This design was run with a modified .lib file in place of the original IHP SG13G2 PDK's. Gate delays, capacitances and power were changed (see the excerpt below), so these are not the results of the original IHP SG13G2. The PDK's .lef, .gds and wire RC files are unchanged.

===== config.mk =====
export PLATFORM = ihp-sg13g2
export DESIGN_NAME = alu_operand_sequencer
export DESIGN_NICKNAME = d
export VERILOG_FILES = /design/src/rtl/alu_pkg.sv /design/src/rtl/btn_edge.sv /design/src/rtl/alu_operand_sequencer.sv
export SDC_FILE = /design/constraint.sdc
export NUM_CORES = 1
export LEC_CHECK = 0
export BUFFER_PORTS_ARGS = -buffer_cell sg13g2_buf_2
export CAP_MARGIN = 5
export CORE_MARGIN = 35
export CORE_UTILIZATION = 40
export DETAILED_ROUTE_END_ITERATION = 7
export LIB_FILES = /design/modified/sg13g2_stdcell_typ_1p20V_25C.lib
export PLACE_DENSITY = 0.65
export SKIP_CTS_REPAIR_TIMING = 1
export SYNTH_ARGS = -nofsm -noshare
export SYNTH_HDL_FRONTEND = slang
export SYNTH_HIERARCHICAL = 1
export SYNTH_SLANG_ARGS = --single-unit
export TNS_END_PERCENT = 20

===== constraint.sdc =====
create_clock -name clk -period 1.8 [get_ports clk]
set_input_delay 0.27 -clock clk [delete_from_list [all_inputs] [get_ports clk]]
set_output_delay 0.27 -clock clk [all_outputs]
set_load 0.05 [all_outputs]

===== src/rtl/alu_pkg.sv =====
// Shared opcode constants and sequencer state encoding for the switch-driven ALU front end.
package alu_pkg;

    localparam logic [3:0] OP_ADD = 4'b0000;
    localparam logic [3:0] OP_SUB = 4'b0001;
    localparam logic [3:0] OP_AND = 4'b0010;
    localparam logic [3:0] OP_OR  = 4'b0011;
    localparam logic [3:0] OP_XOR = 4'b0100;
    localparam logic [3:0] OP_NOT = 4'b0101;
    localparam logic [3:0] OP_SHL = 4'b0110;
    localparam logic [3:0] OP_SHR = 4'b0111;
    localparam logic [3:0] OP_DIV = 4'b1000;
    localparam logic [3:0] OP_MOD = 4'b1001;
    localparam logic [3:0] OP_MAX = OP_MOD;

    typedef enum logic [2:0] {
        LOAD_A  = 3'd0,
        LOAD_B  = 3'd1,
        LOAD_OP = 3'd2,
        EXEC    = 3'd3,
        SHOW    = 3'd4
    } seq_state_t;

    function automatic logic is_div_op(input logic [3:0] opc);
        return (opc == OP_DIV) || (opc == OP_MOD);
    endfunction

endpackage


===== src/rtl/btn_edge.sv =====
// One-cycle pulse on a low-to-high transition of a synchronous button level.
module btn_edge (
    input  logic clk,
    input  logic rst_n,
    input  logic in,
    output logic pulse
);

    logic prev;
    logic armed;

    // armed stays low until the button has been seen released, so a button held through reset is not a press
    always_ff @(posedge clk) begin
        if (!rst_n) begin
            prev  <= 1'b0;
            armed <= ~in;
        end else begin
            prev <= in;
            if (!in)
                armed <= 1'b1;
        end
    end

    assign pulse = in & ~prev & armed;

endmodule


===== src/rtl/alu_operand_sequencer.sv =====
// Steps operands and opcode from switches into the ALU one button press at a time, then captures the result.
module alu_operand_sequencer
    import alu_pkg::*;
#(
    parameter int N = 4
) (
    input  logic         clk,
    input  logic         rst_n,
    input  logic [N-1:0] data_in,
    input  logic [3:0]   op_in,
    input  logic         btn_load,
    output logic [N-1:0] num1,
    output logic [N-1:0] num2,
    output logic [3:0]   op,
    input  logic [N-1:0] alu_result,
    input  logic         alu_z,
    input  logic         alu_n,
    input  logic         alu_v,
    input  logic         alu_c,
    output logic [N-1:0] result_q,
    output logic [3:0]   flags_q,
    output logic         valid,
    output logic         err,
    output logic [2:0]   state_o
);

    seq_state_t   state, state_nx;
    logic         press;
    logic [N-1:0] num1_nx, num2_nx, result_nx;
    logic [3:0]   op_nx, flags_nx;
    logic         valid_nx, err_nx;

    btn_edge u_btn_edge (
        .clk   (clk),
        .rst_n (rst_n),
        .in    (btn_load),
        .pulse (press)
    );

    always_ff @(posedge clk) begin
        if (!rst_n) begin
            state    <= LOAD_A;
            num1     <= '0;
            num2     <= '0;
            op       <= '0;
            result_q <= '0;
            flags_q  <= '0;
            valid    <= 1'b0;
            err      <= 1'b0;
        end else begin
            state    <= state_nx;
            num1     <= num1_nx;
            num2     <= num2_nx;
            op       <= op_nx;
            result_q <= result_nx;
            flags_q  <= flags_nx;
            valid    <= valid_nx;
            err      <= err_nx;
        end
    end

    always_comb begin
        state_nx = state;
        case (state)
            LOAD_A:  if (press) state_nx = LOAD_B;
            LOAD_B:  if (press) state_nx = LOAD_OP;
            LOAD_OP: if (press && (op_in <= OP_MAX)) state_nx = EXEC;
            EXEC:    state_nx = SHOW;
            SHOW:    if (press) state_nx = LOAD_A;
            default: state_nx = LOAD_A;
        endcase
    end

    // EXEC ignores press entirely; the ALU has had one full cycle on the registered operands
    always_comb begin
        num1_nx   = num1;
        num2_nx   = num2;
        op_nx     = op;
        result_nx = result_q;
        flags_nx  = flags_q;
        valid_nx  = valid;
        err_nx    = err;
        case (state)
            LOAD_A: if (press) begin
                num1_nx  = data_in;
                valid_nx = 1'b0;
                err_nx   = 1'b0;
            end
            LOAD_B: if (press) num2_nx = data_in;
            LOAD_OP: if (press) begin
                if (op_in <= OP_MAX)
                    op_nx = op_in;
                else
                    err_nx = 1'b1;
            end
            EXEC: begin
                if (is_div_op(op) && (num2 == '0)) begin
                    result_nx = '0;
                    flags_nx  = 4'b1000;
                    err_nx    = 1'b1;
                    valid_nx  = 1'b0;
                end else begin
                    result_nx = alu_result;
                    flags_nx  = {alu_z, alu_n, alu_v, alu_c};
                    valid_nx  = 1'b1;
                end
            end
            default: ;
        endcase
    end

    assign state_o = state;

endmodule


===== ihp-sg13g2_excerpts/config.mk =====
# From ihp-sg13g2/config.mk (excerpt)
# A value set with ?= is a default, which the design's own settings replace.
export DONT_USE_CELLS += \
sg13g2_lgcp_1 \
sg13g2_sighold \
sg13g2_slgcp_1 \
sg13g2_dfrbp_2
export IO_PLACER_V ?= Metal2
export IO_PLACER_H ?= Metal3
export CORE_MARGIN ?= 17.5
export PLACE_DENSITY ?= 0.65
export MIN_ROUTING_LAYER    ?= Metal2
export MAX_ROUTING_LAYER    ?= Metal5

===== ihp-sg13g2_excerpts/tech.lef =====
# From ihp-sg13g2/lef/sg13g2_tech.lef (excerpt)
LAYER Metal2
  TYPE ROUTING ;
  DIRECTION VERTICAL ;
  PITCH 0.48 ;
  WIDTH 0.20 ;
END Metal2
LAYER Metal3
  TYPE ROUTING ;
  DIRECTION HORIZONTAL ;
  PITCH 0.42 ;
  WIDTH 0.20 ;
END Metal3
LAYER Metal4
  TYPE ROUTING ;
  DIRECTION VERTICAL ;
  PITCH 0.48 ;
  WIDTH 0.20 ;
END Metal4
LAYER Metal5
  TYPE ROUTING ;
  DIRECTION HORIZONTAL ;
  PITCH 0.42 ;
  WIDTH 0.20 ;
END Metal5
# From ihp-sg13g2/lef/sg13g2_stdcell.lef (excerpt)
SITE CoreSite
  CLASS CORE ;
  SIZE 0.48 BY 3.78 ;
END CoreSite

===== ihp-sg13g2_excerpts/setRC.tcl =====
# From ihp-sg13g2/setRC.tcl (excerpt)
# Resistance in kohm and capacitance in pF, per um of wire. Final timing uses extracted values instead.
set_layer_rc -layer Metal2 -resistance 2.53519E-03 -capacitance 1.69121E-04
set_layer_rc -layer Metal3 -resistance 1.54329E-03 -capacitance 1.82832E-04
set_layer_rc -layer Metal4 -resistance 6.31424E-04 -capacitance 1.66454E-04
set_layer_rc -layer Metal5 -resistance 6.84051E-04 -capacitance 8.57431E-05
set_wire_rc -signal -resistance 2.07259E-03 -capacitance 1.73072E-04
set_wire_rc -clock -resistance 2.48603E-03 -capacitance 1.44812E-04

===== ihp-sg13g2_excerpts/modified/cells.lib =====
/* modified .lib (not the original values) */
/* Excerpt of the modified library that the flow read. It holds, for a selection of cell families,
   the type with the most instances after synthesis (run 1). Some cells of the worst setup path
   after layout (run 1) are included. Delay tables are given for some arcs of that path, cut to the
   rows and columns near its slews and loads. The other tables are samples, cut to their first index
   points. Everything else is left out. */
/* /design/modified/sg13g2_stdcell_typ_1p20V_25C.lib (modified) */
library (sg13g2_stdcell_typ_1p20V_25C) {
  delay_model : table_lookup;
  capacitive_load_unit (1,pf);
  leakage_power_unit : "1pW";
  time_unit : "1ns";
  voltage_unit : "1V";
  nom_voltage : 1.2;
  power_lut_template (POWER_7x7ds1) {
    variable_1 : input_transition_time;
    variable_2 : total_output_net_capacitance;
  }
  lu_table_template (TIMING_DELAY_7x7ds1) {
    variable_1 : input_net_transition;
    variable_2 : total_output_net_capacitance;
  }
  power_lut_template (passive_POWER_7x1ds1) {
    variable_1 : input_transition_time;
  }
  cell (sg13g2_a21oi_1) {
    area : 9.072;
    cell_leakage_power : 64.1071;
    pin (Y) {
      direction : "output";
      function : "!((A1*A2)+B1)";
      timing () {
        related_pin : "A1";
        timing_sense : negative_unate;
        timing_type : combinational;
        cell_fall (TIMING_DELAY_7x7ds1) {
          index_1 ("0.0966, 0.174");
          index_2 ("0.001, 0.0234, 0.039");
          values ( \
            "0.0912814, 0.234462, 0.320385", \
            "0.115532, 0.283604, 0.374307" \
          );
        }
      }
      internal_power () {
        related_pin : "B1";
        rise_power (POWER_7x7ds1) {
          index_1 ("0.0186, 0.0966, 0.174");
          index_2 ("0.001, 0.0234, 0.039");
          values ( \
            "0.00138901, 0.00166615, 0.00164058", \
            "0.00135219, 0.00151201, 0.00154175", \
            "0.00144758, 0.00146459, 0.00150145" \
          );
        }
      }
    }
    pin (A1) {
      direction : "input";
      capacitance : 0.00301392;
    }
    pin (A2) {
      direction : "input";
      capacitance : 0.00304949;
    }
    pin (B1) {
      direction : "input";
      capacitance : 0.00287829;
    }
  }
  cell (sg13g2_and2_1) {
    area : 9.072;
    cell_leakage_power : 96.327;
    pin (X) {
      direction : "output";
      function : "(A*B)";
      timing () {
        related_pin : "A";
        timing_sense : positive_unate;
        timing_type : combinational;
        cell_rise (TIMING_DELAY_7x7ds1) {
          index_1 ("0.0186, 0.0966, 0.174");
          index_2 ("0.001, 0.0234");
          values ( \
            "0.0716013, 0.145889", \
            "0.106366, 0.181705", \
            "0.12918, 0.205411" \
          );
        }
      }
    }
    pin (A) {
      direction : "input";
      capacitance : 0.00272054;
    }
    pin (B) {
      direction : "input";
      capacitance : 0.00271365;
    }
  }
  cell (sg13g2_buf_1) {
    area : 7.2576;
    pin (X) {
      direction : "output";
      function : "A";
      timing () {
        related_pin : "A";
        timing_sense : positive_unate;
        timing_type : combinational;
        cell_fall (TIMING_DELAY_7x7ds1) {
          index_1 ("0.0966, 0.174, 0.3294");
          index_2 ("0.001, 0.0234");
          values ( \
            "0.112835, 0.18762", \
            "0.139156, 0.215772", \
            "0.175197, 0.256857" \
          );
        }
      }
    }
    pin (A) {
      direction : "input";
      capacitance : 0.00210495;
    }
  }
  cell (sg13g2_buf_2) {
    area : 9.072;
    cell_leakage_power : 85.3261;
    pin (X) {
      direction : "output";
      function : "A";
    }
    pin (A) {
      direction : "input";
      capacitance : 0.00243591;
    }
  }
  cell (sg13g2_dfrbpq_1) {
    area : 48.9888;
    cell_leakage_power : 229.732;
    pin (Q) {
      direction : "output";
      function : "IQ";
      timing () {
        related_pin : "CLK";
        timing_sense : non_unate;
        timing_type : rising_edge;
        cell_fall (TIMING_DELAY_7x7ds1) {
          index_1 ("0.0186, 0.0966");
          index_2 ("0.001, 0.0234");
          values ( \
            "0.215999, 0.292765", \
            "0.268652, 0.345594" \
          );
        }
      }
    }
    pin (CLK) {
      direction : "input";
      capacitance : 0.00285277;
      internal_power () {
        rise_power (passive_POWER_7x1ds1) {
          index_1 ("0.0186, 0.0966, 0.174");
          values ( \
            "0.012041, 0.0116199, 0.0116487" \
          );
        }
      }
    }
    pin (D) {
      direction : "input";
      capacitance : 0.00146221;
    }
    pin (RESET_B) {
      direction : "input";
      capacitance : 0.00523926;
    }
    ff (IQ,IQN) {
      clear : "RESET_B'";
      clocked_on : "CLK";
      next_state : "D";
    }
  }
  cell (sg13g2_inv_1) {
    area : 5.4432;
    cell_leakage_power : 34.0217;
    pin (Y) {
      direction : "output";
      function : "!(A)";
      timing () {
        related_pin : "A";
        timing_sense : negative_unate;
        timing_type : combinational;
        cell_rise (TIMING_DELAY_7x7ds1) {
          index_1 ("0.0186, 0.0966, 0.174");
          index_2 ("0.001, 0.0234, 0.039");
          values ( \
            "0.0255002, 0.105272, 0.15889", \
            "0.0493934, 0.15795, 0.213704", \
            "0.0613295, 0.199677, 0.261934" \
          );
        }
      }
    }
    pin (A) {
      direction : "input";
      capacitance : 0.00240866;
    }
  }
  cell (sg13g2_mux2_1) {
    area : 18.144;
    cell_leakage_power : 157.657;
    pin (X) {
      direction : "output";
      function : "(!S*A0)+(S*A1)";
      timing () {
        related_pin : "A0";
        timing_sense : positive_unate;
        timing_type : combinational;
        cell_rise (TIMING_DELAY_7x7ds1) {
          index_1 ("0.0186, 0.0966, 0.174");
          index_2 ("0.001, 0.0234, 0.039");
          values ( \
            "0.0816506, 0.154637, 0.200513", \
            "0.118354, 0.191684, 0.23766", \
            "0.14333, 0.217583, 0.263707" \
          );
        }
      }
      internal_power () {
        related_pin : "S";
        rise_power (POWER_7x7ds1) {
          index_1 ("0.0186, 0.0966, 0.174");
          index_2 ("0.001, 0.0234, 0.039");
          values ( \
            "0.00962138, 0.0100248, 0.010054", \
            "0.00952456, 0.00990753, 0.00996944", \
            "0.00949148, 0.00979941, 0.00986471" \
          );
        }
      }
    }
    pin (A0) {
      direction : "input";
      capacitance : 0.0020298;
    }
    pin (A1) {
      direction : "input";
      capacitance : 0.00210577;
    }
    pin (S) {
      direction : "input";
      capacitance : 0.00368673;
    }
  }
  cell (sg13g2_nand3_1) {
    area : 9.072;
    cell_leakage_power : 30.5147;
    pin (Y) {
      direction : "output";
      function : "!(A*B*C)";
      timing () {
        related_pin : "B";
        timing_sense : negative_unate;
        timing_type : combinational;
        cell_rise (TIMING_DELAY_7x7ds1) {
          index_1 ("0.0966, 0.174");
          index_2 ("0.001, 0.0234");
          values ( \
            "0.104966, 0.251018", \
            "0.13272, 0.315385" \
          );
        }
      }
    }
    pin (A) {
      direction : "input";
      capacitance : 0.00279338;
    }
    pin (B) {
      direction : "input";
      capacitance : 0.00291921;
    }
    pin (C) {
      direction : "input";
      capacitance : 0.00288979;
    }
  }
  cell (sg13g2_nor2_1) {
    area : 7.2576;
    cell_leakage_power : 58.0465;
    pin (Y) {
      direction : "output";
      function : "!(A+B)";
    }
    pin (A) {
      direction : "input";
      capacitance : 0.00252376;
    }
    pin (B) {
      direction : "input";
      capacitance : 0.00242282;
    }
  }
  cell (sg13g2_nor3_1) {
    area : 9.072;
    pin (Y) {
      direction : "output";
      function : "!(A+B+C)";
      timing () {
        related_pin : "B";
        timing_sense : negative_unate;
        timing_type : combinational;
        cell_rise (TIMING_DELAY_7x7ds1) {
          index_1 ("0.0186, 0.0966");
          index_2 ("0.001, 0.0234, 0.039");
          values ( \
            "0.0927274, 0.351214, 0.529008", \
            "0.125428, 0.388562, 0.566834" \
          );
        }
      }
    }
    pin (A) {
      direction : "input";
      capacitance : 0.00249911;
    }
    pin (B) {
      direction : "input";
      capacitance : 0.00250848;
    }
    pin (C) {
      direction : "input";
      capacitance : 0.00240597;
    }
  }
  cell (sg13g2_o21ai_1) {
    area : 9.072;
    cell_leakage_power : 56.988;
    pin (Y) {
      direction : "output";
      function : "!((A1+A2)*B1)";
      timing () {
        related_pin : "A1";
        timing_sense : negative_unate;
        timing_type : combinational;
        cell_rise (TIMING_DELAY_7x7ds1) {
          index_1 ("0.0186, 0.0966");
          index_2 ("0.001, 0.0234, 0.039");
          values ( \
            "0.0955833, 0.319787, 0.473307", \
            "0.136348, 0.366126, 0.520051" \
          );
        }
      }
    }
    pin (A1) {
      direction : "input";
      capacitance : 0.00364127;
    }
    pin (A2) {
      direction : "input";
      capacitance : 0.00360785;
    }
    pin (B1) {
      direction : "input";
      capacitance : 0.0034664;
    }
  }
  cell (sg13g2_or3_1) {
    area : 12.7008;
    cell_leakage_power : 57.3038;
    pin (X) {
      direction : "output";
      function : "(A+B+C)";
      timing () {
        related_pin : "A";
        timing_sense : positive_unate;
        timing_type : combinational;
        cell_rise (TIMING_DELAY_7x7ds1) {
          index_1 ("0.0186, 0.0966, 0.174");
          index_2 ("0.001, 0.0234");
          values ( \
            "0.119429, 0.244564", \
            "0.195068, 0.320932", \
            "0.246492, 0.374377" \
          );
        }
      }
    }
    pin (A) {
      direction : "input";
      capacitance : 0.0020235;
    }
    pin (B) {
      direction : "input";
      capacitance : 0.00197155;
    }
    pin (C) {
      direction : "input";
      capacitance : 0.0018744;
    }
  }
  cell (sg13g2_tiehi) {
    area : 7.2576;
    cell_leakage_power : 27.2911;
    pin (L_HI) {
      direction : "output";
      function : "1";
    }
  }
}

(results with the modified .lib)
=== After elaboration in Yosys (flattened, before gate mapping) ===
Index checks and enable logic that the tools add are counted.

* Flip-flop bits (word level): 27
* Input port bits: 19
* Output and inout port bits: 25
* Word-level logic and storage cells: 58

* Order comparisons: 1
* Equality and inequality tests: 14
* Muxes and demuxes: 16
* Bitwise gates (word level): 4
* Reduce and logical (&&, ||, !) cells: 13

{| class="wikitable"
|+ Operator list
! cell !! number
|-
| $ne 2x2->1 const B || 8
|-
| $pmux 3 s5 || 1
|-
| $mux 3 || 4
|-
| $eq 4x4->1 const B || 2
|-
| $mux 4 || 2
|-
| $mux 1 || 7
|-
| $eq 3x2->1 const B || 2
|-
| $reduce_and 2->1 || 3
|-
| $reduce_and 5->1 || 1
|-
| $le 4x4->1 const B || 1
|-
| $logic_not 4->1 || 1
|-
| $reduce_and 4->1 || 1
|-
| $eq 3x1->1 const B || 1
|-
| $eq 3x3->1 const B || 1
|-
| $logic_not 3->1 || 1
|-
| $pmux 1 s3 || 1
|-
| $reduce_and 3->1 || 1
|-
| $reduce_bool 3->1 || 1
|-
| $and 1x1->1 || 2
|-
| $logic_and 1x1->1 || 2
|-
| $not 1->1 || 2
|-
| $pmux 1 s2 || 1
|-
| $reduce_bool 2->1 || 1
|-
| $logic_or 1x1->1 || 1
|}

=== Logic depth before layout (Yosys ltp) ===
Gate-level depths: netlist (run 1).

* Word-level depth: 6
* Gate-level depth with buffers: 7
* Depth with buffers taken out: 6

=== By module ===
The synthesis (run 1) kept the hierarchy.

{| class="wikitable"
|+ Modules (own cells, without submodules)
! module !! times used !! cells each !! area an instance (um^2) !! sequential area each (um^2)
|-
| alu_operand_sequencer || 1 || 121 || 2146.4 || 1224.7
|-
| btn_edge || 1 || 8 || 154.2 || 98.0
|}

=== Worst setup path before layout (run 1) ===
Ideal clock, no wire load.

* Path type: register -> register
* Start: reg state[1], in the netlist state_o[1]
* End: reg valid
* Setup time: 189 ps
* Data arrival time: 1402 ps
* Required time: 1611 ps
* Setup slack: 209 ps
* Cell stages (with the launch flop): 6
* Path buffers: 1
* Period minus slack after synthesis: 1591 ps
* Path through: dfrbpq_1 > nand2b_2 > or3_1 > buf_4 > nand3_1 > a21oi_1

* Longest elaborated chain between the ends: 3
* Elaborated cells on any way between the ends: 6
* Those cells by class: eq/ne: 2; mux: 1; reduce/logical: 3

{| class="wikitable"
|+ RTL lines
! what !! line !! source
|-
| start: declaration || alu_operand_sequencer.sv:27 || <nowiki>seq_state_t state, state_nx;</nowiki>
|-
| start signal: assignment || alu_operand_sequencer.sv:51 || <nowiki>state <= state_nx;</nowiki>
|-
| $eq 3x2->1 or $logic_not 3->1 (tied branches) || alu_operand_sequencer.sv:83 || <nowiki>case (state)</nowiki>
|-
| $reduce_bool 2->1 (no line) or $ne 2x2->1 (tied branches) || -- ||
|-
| $reduce_and 2->1 (no line) || -- ||
|-
| end signal: assignment || alu_operand_sequencer.sv:57 || <nowiki>valid <= valid_nx;</nowiki>
|-
| end: declaration || alu_operand_sequencer.sv:22 || <nowiki>output logic valid,</nowiki>
|}

Parallel ways exist; a longest one is shown, timed or not.
A chain may end at the register's enable or synchronous reset.

=== Worst setup path after layout (run 1) ===
* Start: reg op[2]
* End: reg flags_q[0]

* Longest elaborated chain between the ends: 4
* Elaborated cells on any way between the ends: 5
* Those cells by class: eq/ne: 2; mux: 1; reduce/logical: 2

{| class="wikitable"
|+ RTL lines
! what !! line !! source
|-
| start: declaration || alu_operand_sequencer.sv:14 || <nowiki>output logic [3:0] op,</nowiki>
|-
| start signal: assignment || alu_operand_sequencer.sv:54 || <nowiki>op <= op_nx;</nowiki>
|-
| $eq 4x4->1 || alu_pkg.sv:25 || <nowiki>return (opc == OP_DIV) || (opc == OP_MOD);</nowiki>
|-
| $logic_or 1x1->1 * || alu_pkg.sv:25 ||
|-
| $logic_and 1x1->1 * || alu_operand_sequencer.sv:97 || <nowiki>if (is_div_op(op) && (num2 == '0)) begin</nowiki>
|-
| $mux 4 * || alu_operand_sequencer.sv:97 ||
|-
| end signal: assignment || alu_operand_sequencer.sv:56 || <nowiki>flags_q <= flags_nx;</nowiki>
|-
| end: declaration || alu_operand_sequencer.sv:21 || <nowiki>output logic [3:0] flags_q,</nowiki>
|}

Every way passes the cells marked *; elsewhere a longest branch is shown, timed or not.

=== Use of the excerpt's cells after synthesis (run 1) ===
{| class="wikitable"
|+ Cells by type
! library cell !! number !! area of all instances (um^2)
|-
| dfrbpq_1 || 27 || 1322.7
|-
| a21oi_1 || 15 || 136.1
|-
| nand3_1 || 13 || 117.9
|-
| and2_1 || 12 || 108.9
|-
| mux2_1 || 8 || 145.2
|-
| inv_1 || 8 || 43.5
|-
| o21ai_1 || 7 || 63.5
|-
| nor2_1 || 5 || 36.3
|-
| buf_2 || 2 || 18.1
|-
| nor3_1 || 2 || 18.1
|-
| buf_1 || 2 || 14.5
|-
| tiehi || 2 || 14.5
|-
| or3_1 || 1 || 12.7
|-
| types not in the excerpt (10) || 25 || 248.6
|-
| all cells || 129 || 2300.7
|}

=== Cell delays on the worst setup path of the routed design (run 1) ===
Extracted parasitics: loads include the wires, and delays are computed at the effective capacitance, not at the whole load.

* Path type: register -> register
* Clock arrival at the launching flip-flop: 0.2624 ns

{| class="wikitable"
|+ Arc by arc
! library cell !! arc !! edges !! wire delay to the input (ns) !! slew at the input (ns) !! fanout !! load (pF) !! cell delay (ns)
|-
| dfrbpq_1 || CLK to Q || rise to fall || 0.0000 || 0.0677 || 4 || 0.0168 || 0.3031
|-
| nor3_1 || B to Y || fall to rise || 0.0003 || 0.0832 || 1 || 0.0065 || 0.1843
|-
| nand4_1 || D to Y || rise to fall || 0.0001 || 0.1564 || 3 || 0.0131 || 0.4097
|-
| buf_1 || A to X || fall to fall || 0.0002 || 0.3272 || 5 || 0.0230 || 0.2546
|-
| nand3_1 || B to Y || fall to rise || 0.0003 || 0.1088 || 1 || 0.0050 || 0.1366
|-
| a21oi_1 || A1 to Y || rise to fall || 0.0000 || 0.1028 || 1 || 0.0024 || 0.1026
|}

* Data arrival time: 1.6542 ns
* Required time: 1.8901 ns
* Setup slack: 0.2360 ns

(results with the modified .lib)
==> key figures, run 1 <==
Route
  • Mean routed wirelength per cell: 25.72 um
  • Final wirelength: 5299 um
  • 1st-iter DRT viols: 53
  • Vias per inst: 5.053
  • Drt pass-1 iters: 2
  • Antenna-violating nets left: 0
  • Drt drc: 0
  • Via count: 1041

Setup path
  • Crit path arrival time: 1.65 ns
  • Critical path launch point type: flip-flop
  • Worst Path Max Fanout: 5
  • Worst endpoint required time: 1.89 ns
  • Slowest CP cell: nand4_1
  • Critical path type: reg2reg
  • Max stage delay on crit path: 0.41 ns
  • Reg2reg path depth: 5
  • R2R setup slack: 0.24 ns
  • Critical-path cell list: nor3_1 -> nand4_1 -> buf_1 -> nand3_1 -> a21oi_1
  • Critical Path End Type: flip-flop

Timing
  • Max-fanout violation count: 0
  • Final Skew: 0.006144 ns
  • Min Clock Period, post-route: 1.564 ns
  • RSZ-0062 raised after global routing: false
  • Worst slew pin tran: 0.3272 ns
  • FMAX: 0.6394 GHz
  • Final Max Slew Viols: 0
  • Total negative setup slack: 0 ns
  • Rel. slew slack: 0.8695
  • Final Setup Violations: 0
  • Final worst path period share: 0.8689
  • Final Hold Viols: 0
  • Fin worst setup slack: 0.2360 ns

CTS
  • TritonCTS Sinks: 27
  • CTS tree: done
  • Clock buffer depth: 2
  • H-Tree Depth: 2
  • Cts bufs inserted: 5
  • CTS clk-pin slew, worst paths: 0.07 ns
  • Root Buffer: buf_4
  • Clock insertion delay at the later pin of the skew report: 0.26 ns

Global routing
  • First-pass GRT wire length: 7783 um
  • GRT Total Usage: 0.03376
  • Vias in the first global route: 1091
  • Total gr overflow: 0
  • GRT busiest layer: Metal2
  • Initial antenna violation count: 0
  • Routing usage on Metal3: 0.05461
  • Grt Metal4 use: 0
  • GR Util Metal2: 0.08318
  • Largest net degree at the start of global routing: 9

Synthesis
  • Sequential area share after synthesis: 0.5749
  • Ys flop type: dfrbpq_1
  • Cell Area, Synth: 2301 um^2
  • Syn Area/Cell: 17.83 um^2
  • Most common cell in the synthesized netlist: dfrbpq_1
  • Synth top area share: 0.5749
  • Yosys cell types: 23
  • FF+latch count, synth: 27
  • Synth cell count leaders: dfrbpq_1 (27), a21oi_1 (15), nand3_1 (13)
  • Yosys top cell by area: dfrbpq_1
  • Syn Inst Count: 129
  • Warnings, synthesis: 4
  • Main area contributors after synthesis: dfrbpq_1 (57%), mux2_1 (6.3%), a21oi_1 (5.9%)

Layout
  • Area of the multi-input gates: 872.7 um^2
  • Storage cell area: 1323 um^2
  • Final non-filler cell total: 206
  • Share of post-route cells with drive strength above 1: 0.2621
  • Area delta synth->final: 29.10%
  • Number of fill cells: 303
  • Total Nets Final: 226
  • Antenna cell count: 0

Power and ir drop
  • Seq pwr share: 0.750
  • PwrDens: 403.4 nW/um^2
  • Switch share: 0.1538
  • Clk pwr share: 0.179
  • Internal power: 0.001014 W
  • Leakage power total: 78.92 nW
  • Comb pwr share: 0.071
  • Switching component of the power: 0.0001844 W
  • Tot Pwr: 0.001198 W
  • IR Drop Worst-Case VDD: 4.179 mV

Floorplanning
  • Die X: 145.8 um
  • Row count: 19
  • CORE AREA: 5412 um^2
  • Die area: 21270 um^2
  • # Taps: 0
  • IO Pins: 44
  • Initial Util: 0.4251
  • Die height: 145.8 um

Place
  • Placed cell count: 200
  • Dpl hpwl: 4544 um
  • Place WS: 0.1790 ns
  • Placer Congestion: 0.5242
  • Port bufs: 43

Run status
  • Outcome: complete, no violations

Run
  • Max-cap viol count: 0

Worst hold path
  • Hold path cells: 2
  • Hold/Removal Path Class: in2reg
## worst max-delay path: cells and delay by family (launching register included)
kind	cells	cell delay, ns
AOI/OAI and AO/OA	1	0.10
buffers and inverters	1	0.25
DFF	1	0.30
and+or+nand+nor	3	0.73
## layout by cell type, fill, tap and decap left out, types with 2 or more instances in the layout
cell and n:
a21oi_1 15, a221oi_1 2, and2_1 12, and3_1 2, buf_1 8, buf_2 43
buf_4 6, dfrbpq_1 27, inv_1 8, mux2_1 8, nand2_1 10, nand2_2 3
nand2b_1 3, nand3_1 13, nor2_1 5, nor3_1 2, o21ai_1 7, tiehi 27
## path summary, 6_finish.rpt
check | start | end
min | btn_load | u_btn_edge/prev
min reg2reg | op[0] | op[0]
max reg2reg | op[2] | flags_q[0]
max | op[2] | flags_q[0]
## power by group through the flow
stage	sequential [W]	clock, W	combinational [W]
after floorplan	0.000932	0	0.0000397
final	0.000899	0.000214	0.0000850
after CTS	0.000898	0.000227	0.0000855
after detailed placement	0.000916	0	0.0000851
after global placement	0.000915	0	0.0000835
after global routing	0.000898	0.000243	0.0000942
## flip-flops by register name, summed over array words and instances, names as in the netlist
| name | count |
|---|---|
| u_btn_edge/armed | 1 |
| valid | 1 |
| err | 1 |
| state_o | 3 |
| num1 | 4 |
| flags_q | 4 |
| result_q | 4 |
| op | 4 |
| u_btn_edge/prev | 1 |
| num2 | 4 |
## per-layer routing
layer   routed length (um)  up-vias  share of wire
Metal1                   -      584              -
Metal2                2994      449           0.57
Metal3                2272        8           0.43
Metal4                  32        0         0.0060
Metal5                   0        -              0
## kinds of logic after synthesis
logic type,share of synthesized area
AO/OA/AOI/OAI,0.09937
buffers and inverters,0.03943
flip-flops,0.5749
multiplexers,0.06309
other,0.006309
AND/OR/NAND/NOR,0.2169
## area by class of cell
type / instances / area share
multi-input combinational: 87 / 0.2938
tie: 27 / 0.06597
sequential: 27 / 0.4453
timing repair buffer: 51 / 0.1509
clock buffer: 6 / 0.02932
inverter: 8 / 0.01466
## through the flow
step / util / hold WS, ns / instance area, um^2
finish: 0.5488 / 0.2263 / 2970
global route: 0.5488 / 0.2097 / 2970
CTS: 0.5488 / 0.2190 / 2970
detailed placement: 0.5327 / 0.4456 / 2883
global placement: 0.5327 / 0.4362 / 2883
floorplan: - / 0.3704 / 2482
Power figures use the tool's default switching activity.
==> inputs of run 2 (changes only) <==
- GPL_TIMING_DRIVEN: unset -> 0
- PLACE_DENSITY: 0.65 -> 0.69
(results with the modified .lib)
==> run 2 against run 1 <==
  * Clock power is essentially flat
  * Setup slack worse by 0.059 ns
  * Critical path depth increased by 1
  * Combinational power grew 2%
  * Largest cell class unchanged
==> key figures, run 2 (synthesized netlist as in run 1, its figures left out) <==
Run status
  • Outcome: complete, no violations

Timing
  • Worst slew pin tran: 0.4309 ns (+0.1037 ns)
  • FMAX: 0.6162 GHz (-3.6%)
  • Total negative setup slack: 0 ns (unchanged)
  • Rel. slew slack: 0.8281 (-0.04135)
  • Final Hold Viols: 0 (unchanged)
  • Max-fanout violation count: 0 (unchanged)
  • Min Clock Period, post-route: 1.623 ns (+0.05882 ns)
  • Final Max Slew Viols: 0 (unchanged)
  • RSZ-0062 raised after global routing: false
  • Final worst path period share: 0.9016 (+0.03268)
  • Final Skew: 0.007063 ns (+0.0009192 ns)
  • Final Setup Violations: 0 (unchanged)

Floorplanning
  • Initial Util: 0.4251 (unchanged)
  • IO Pins: 44 (unchanged)
  • Die height: 145.8 um (unchanged)
  • Die X: 145.8 um (unchanged)
  • CORE AREA: 5412 um^2 (unchanged)
  • Row count: 19 (unchanged)
  • # Taps: 0 (unchanged)
  • Die area: 21270 um^2 (unchanged)

Global routing
  • GRT Total Usage: 0.03591 (+0.002147)
  • Total gr overflow: 0 (unchanged)
  • Largest net degree at the start of global routing: 9 (unchanged)
  • Vias in the first global route: 1131 (+3.7%)
  • Initial antenna violation count: 0 (unchanged)
  • First-pass GRT wire length: 8244 um (+5.9%)

Place
  • Port bufs: 43 (unchanged)
  • Dpl hpwl: 4622 um (+1.7%)
  • Placed cell count: 202 (+1.0%)
  • Placer Congestion: 0.5458 (+4.1%)

CTS
  • Root Buffer: buf_4
  • CTS tree: done
  • TritonCTS Sinks: 27 (unchanged)
  • Clock buffer depth: 2 (unchanged)
  • H-Tree Depth: 2 (unchanged)
  • CTS clk-pin slew, worst paths: 0.07 ns (about the same)
  • Cts bufs inserted: 5 (unchanged)
  • Clock insertion delay at the later pin of the skew report: 0.27 ns (about the same)

Setup path
  • Worst endpoint required time: 1.88 ns (about the same)
  • Critical-path cell list: nor2b_2 -> and2_1 -> buf_2 -> buf_1 -> nand3_1 -> a21oi_1
  • Critical Path End Type: flip-flop
  • Critical path launch point type: flip-flop
  • R2R setup slack: 0.18 ns (-0.06 ns)
  • Reg-to-Reg End: result_q[1]
  • Worst path bufs/invs: 2 (+1)
  • Delay-heaviest family, CP: simple AND/OR/NAND/NOR gates
  • Reg2reg path depth: 6 (+1)
  • Slowest CP cell: dfrbpq_1
  • Worst reg2reg startpoint: state_o[1]
  • Worst Path Max Fanout: 8 (+3)
  • Critical path type: reg2reg
  • Crit path arrival time: 1.70 ns (+0.05 ns)
  • Max stage delay on crit path: 0.34 ns (-0.07 ns)

Route
  • Antenna-violating nets left: 0 (unchanged)
  • 1st-iter DRT viols: 70 (+32%)
  • Drt pass-1 iters: 4 (+2)
  • Vias per inst: 5.111 (+1.1%)
  • Final wirelength: 5455 um (+2.9%)
  • Via count: 1063 (+2.1%)
  • Mean routed wirelength per cell: 26.23 um (+2.0%)
  • Drt drc: 0 (unchanged)

Layout
  • Area delta synth->final: 30.20%
  • Final non-filler cell total: 208 (+0.97%)
  • Storage cell area: 1323 um^2 (unchanged)
  • Antenna cell count: 0 (unchanged)
  • Area of the multi-input gates: 872.7 um^2 (unchanged)
  • Number of fill cells: 321 (+5.9%)
  • Most common cell after layout, fill and taps aside: buf_2
  • Util after Layout: 0.5535 (+0.004694)
  • Most frequent cells in the layout: buf_2 (45), dfrbpq_1 (27), tiehi (27)
  • Share of post-route cells with drive strength above 1: 0.2740 (+0.01190)
  • Total Nets Final: 228 (+0.88%)

Power and ir drop
  • Leakage power total: 76.76 nW (-2.7%)
  • PwrDens: 401.2 nW/um^2 (-0.55%)
  • IR Drop Worst-Case VDD: 5.617 mV (+34%)

Worst hold path
  • Worst hold path startpoint: rst_n
  • Hold/Removal Path Class: in2reg
  • Hold path cells: 2 (unchanged)
  • Hold Path End: u_btn_edge/prev

Run
  • Max-cap viol count: 0 (unchanged)
## run 2: cell count changes in the layout (fill, tap and decap cells not counted), sizes merged
cell,change
buf,+2
## run 2: how the worst max path moves through the flow
stage / from / endpoint / slack, ns / cells past startpoint
finish: state_o[1] / result_q[1] / 0.18 / 6
global route: state_o[1] / result_q[3] / 0.005 / 6
CTS: state_o[1] / result_q[1] / 0.18 / 6
detailed placement: btn_load / op[2] / 0.18 / 6
global placement: btn_load / op[2] / 0.26 / 6
floorplan: state_o[1] / valid / 0.21 / 5
## run 2: layout make-up
cell class | count | area share
buffer | 5 | 0.01575
timing repair buffer | 48 | 0.1423
sequential | 27 | 0.4416
inverter | 8 | 0.01454
clock buffer | 6 | 0.02907
multi-input combinational | 87 | 0.2913
tie | 27 | 0.06541
## run 2: worst register-to-register path: stages (launching register included)
cell and delay [ns]:
dfrbpq_1 0.34, nor2b_2 0.25, and2_1 0.13, buf_2 0.11, buf_1 0.22, nand3_1 0.25, a21oi_1 0.13
## run 2: layer usage
layer	wire (um)	GRT usage	part of all wire	vias to the layer above
Metal1	-	-	-	593
Metal2	3049	0.08750	0.56	460
Metal3	2362	0.05885	0.43	10
Metal4	43	0	0.0079	0
Metal5	0	0	0	-
## run 2: through the flow
step           hold slack (ns)  power [W]  cell area [um^2]  setup WS [ns]
2_1_floorplan           0.3704  0.0009715              2482         0.2094
3_3_place_gp            0.4382  0.0009984              2872         0.2581
3_5_place_dp            0.4435   0.001003              2908         0.1774
4_1_cts                 0.1882   0.001215              2996         0.1771
5_1_grt                 0.1764   0.001246              2996       0.004919
6_report                0.2018   0.001202              2996         0.1772
## run 2: power by group
part,internal (W),switching (W)
combinational,0.0000314,0.0000555
sequential,0.000893,0.00000555
clock,0.0000905,0.000125
==> inputs of run 3 (changes only) <==
- ABC_CLOCK_PERIOD_IN_PS: unset -> 1750
- clock period: 1.8 -> 1.75 ns (I/O delays scaled with it)
(results with the modified .lib)
==> run 3 against run 2 <==
  * Final area grew 0.12%
  * Clock skew shrank 0.00057 ns
  * Combinational power rose by 3.0%
  * Sequential cell count did not move
  * Sequential share of layout area down 0.053 points
  * Wire length rose by 0.26%
  * Clock-buffer cell count is the same
  * Core utilization up 0.067 points
  * Via count rose by 1.0%
  * Critical path type unchanged
  * Largest power group unchanged
  * Highest routed layer unchanged
==> key figures, run 3 (synthesized netlist as in run 1, its figures left out) <==
Setup path
  • Worst Path Max Fanout: 4 (-4)
  • Reg2reg path depth: 5 (-1)
  • Reg-to-Reg End: op[2]
  • Max stage delay on crit path: 0.29 ns (-0.05 ns)
  • Worst endpoint required time: 1.80 ns (-0.08 ns)
  • Critical path type: reg2reg
  • R2R setup slack: 0.18 ns (about the same)
  • Critical Path End Type: flip-flop
  • Critical-path cell list: and3_1 -> nor2b_1 -> and2_1 -> nand2b_1 -> a221oi_1
  • Crit path arrival time: 1.62 ns (-0.08 ns)
  • Critical path launch point type: flip-flop
  • Slowest CP cell: dfrbpq_1
  • Worst reg2reg startpoint: u_btn_edge/armed

Timing
  • Final worst path period share: 0.8954 (-0.006229)
  • Min Hold Slack: 0.1945 ns (-0.007290 ns)
  • Max-fanout violation count: 0 (unchanged)
  • RSZ-0062 raised after global routing: false
  • Final Setup Violations: 0 (unchanged)
  • Worst slew pin tran: 0.4317 ns (+0.0008256 ns)
  • Final Hold Viols: 0 (unchanged)
  • Min Clock Period, post-route: 1.567 ns (-0.05598 ns)
  • Final Max Slew Viols: 0 (unchanged)
  • Rel. slew slack: 0.8278 (about the same)
  • FMAX: 0.6382 GHz (+3.6%)
  • Total negative setup slack: 0 ns (unchanged)
  • Final Skew: 0.006491 ns (-0.0005715 ns)

Layout
  • Area delta synth->final: 30.36%
  • Final non-filler cell total: 208 (unchanged)
  • Number of fill cells: 319 (-0.62%)
  • Most frequent cells in the layout: buf_2 (47), dfrbpq_1 (27), tiehi (27)
  • Most common cell after layout, fill and taps aside: buf_2
  • Total Nets Final: 228 (unchanged)
  • Util after Layout: 0.5541 (+0.0006700)
  • Antenna cell count: 0 (unchanged)
  • Share of post-route cells with drive strength above 1: 0.2837 (+0.009615)

Floorplanning
  • Die X: 145.8 um (unchanged)
  • Initial Util: 0.4251 (unchanged)
  • Row count: 19 (unchanged)
  • # Taps: 0 (unchanged)
  • Die area: 21270 um^2 (unchanged)
  • Die height: 145.8 um (unchanged)
  • CORE AREA: 5412 um^2 (unchanged)
  • IO Pins: 44 (unchanged)

Worst hold path
  • Worst hold path startpoint: rst_n
  • Hold Path End: u_btn_edge/prev
  • Hold/Removal Path Class: in2reg
  • Hold path cells: 2 (unchanged)

Route
  • Mean routed wirelength per cell: 26.29 um (+0.26%)
  • Via count: 1074 (+1.0%)
  • Drt drc: 0 (unchanged)
  • Vias per inst: 5.163 (+1.0%)
  • 1st-iter DRT viols: 57 (-19%)
  • Drt pass-1 iters: 4 (unchanged)
  • Final wirelength: 5469 um (+0.26%)
  • Antenna-violating nets left: 0 (unchanged)

CTS
  • TritonCTS Sinks: 27 (unchanged)
  • Clock buffer depth: 2 (unchanged)
  • Cts bufs inserted: 5 (unchanged)
  • CTS clk-pin slew, worst paths: 0.07 ns (about the same)
  • Root Buffer: buf_4
  • CTS tree: done
  • Clock insertion delay at the later pin of the skew report: 0.27 ns (about the same)
  • H-Tree Depth: 2 (unchanged)

Power and ir drop
  • IR Drop Worst-Case VDD: 2.791 mV (-50%)
  • PwrDens: 411.7 nW/um^2 (+2.6%)
  • Leakage power total: 76.84 nW (about the same)

Global routing
  • GRT Total Usage: 0.03591 (unchanged)
  • Vias in the first global route: 1131 (unchanged)
  • Initial antenna violation count: 0 (unchanged)
  • Largest net degree at the start of global routing: 9 (unchanged)
  • Total gr overflow: 0 (unchanged)
  • First-pass GRT wire length: 8244 um (unchanged)

Run status
  • Outcome: complete, no violations

Run
  • Max-cap viol count: 0 (unchanged)

Place
  • Placer Congestion: 0.5458 (unchanged)
  • Dpl hpwl: 4622 um (unchanged)
  • Port bufs: 43 (unchanged)
  • Placed cell count: 202 (unchanged)
==> run 3: how the worst max path moves through the flow <==
| stage | from | endpoint | slack, ns |
|---|---|---|---|
| finish | u_btn_edge/armed | op[2] | 0.18 |
| detailed placement | btn_load | op[2] | 0.13 |
| floorplan | state_o[1] | valid | 0.16 |
| CTS | state_o[1] | result_q[1] | 0.13 |
| global placement | btn_load | op[2] | 0.22 |
| global route | u_btn_edge/armed | op[1] | 0.04 |
==> run 3: worst max-delay path: cells and delay by family, from the launching register on <==
family / cells / cell delay, ns
compound gates: 1 / 0.26
simple gates: 4 / 0.80
flops: 1 / 0.29
==> run 3: metal layers <==
layer	track usage	wire (um)	vias up
Metal3	0.05885	2380	10
Metal5	0	0	-
Metal4	0	39	0
Metal1	-	-	593
Metal2	0.08750	3049	471
==> run 3: area by class of cell <==
type	count	area, um^2	share of cell area
tie	27	196.0	0.06534
timing repair buffer	48	430.0	0.1434
multi-input combinational	87	872.7	0.2910
sequential	27	1323	0.4410
inverter	8	43.55	0.01452
buffer	5	47.17	0.01573
clock buffer	6	87.09	0.02904
==> run 3: metrics by stage <==
step / cell area (um^2) / power (W) / setup WS [ns]
2_1_floorplan: 2482 / 0.0009993 / 0.1594
3_3_place_gp: 2872 / 0.001027 / 0.2156
3_5_place_dp: 2908 / 0.001032 / 0.1349
4_1_cts: 2996 / 0.001250 / 0.1271
5_1_grt: 2999 / 0.001281 / 0.03909
6_report: 2999 / 0.001235 / 0.1831
==> run 3: report_power, final <==
| part | internal, W | switching, W |
|---|---|---|
| registers | 0.000919 | 0.00000567 |
| logic | 0.0000324 | 0.0000572 |
| clock network | 0.0000931 | 0.000127 |
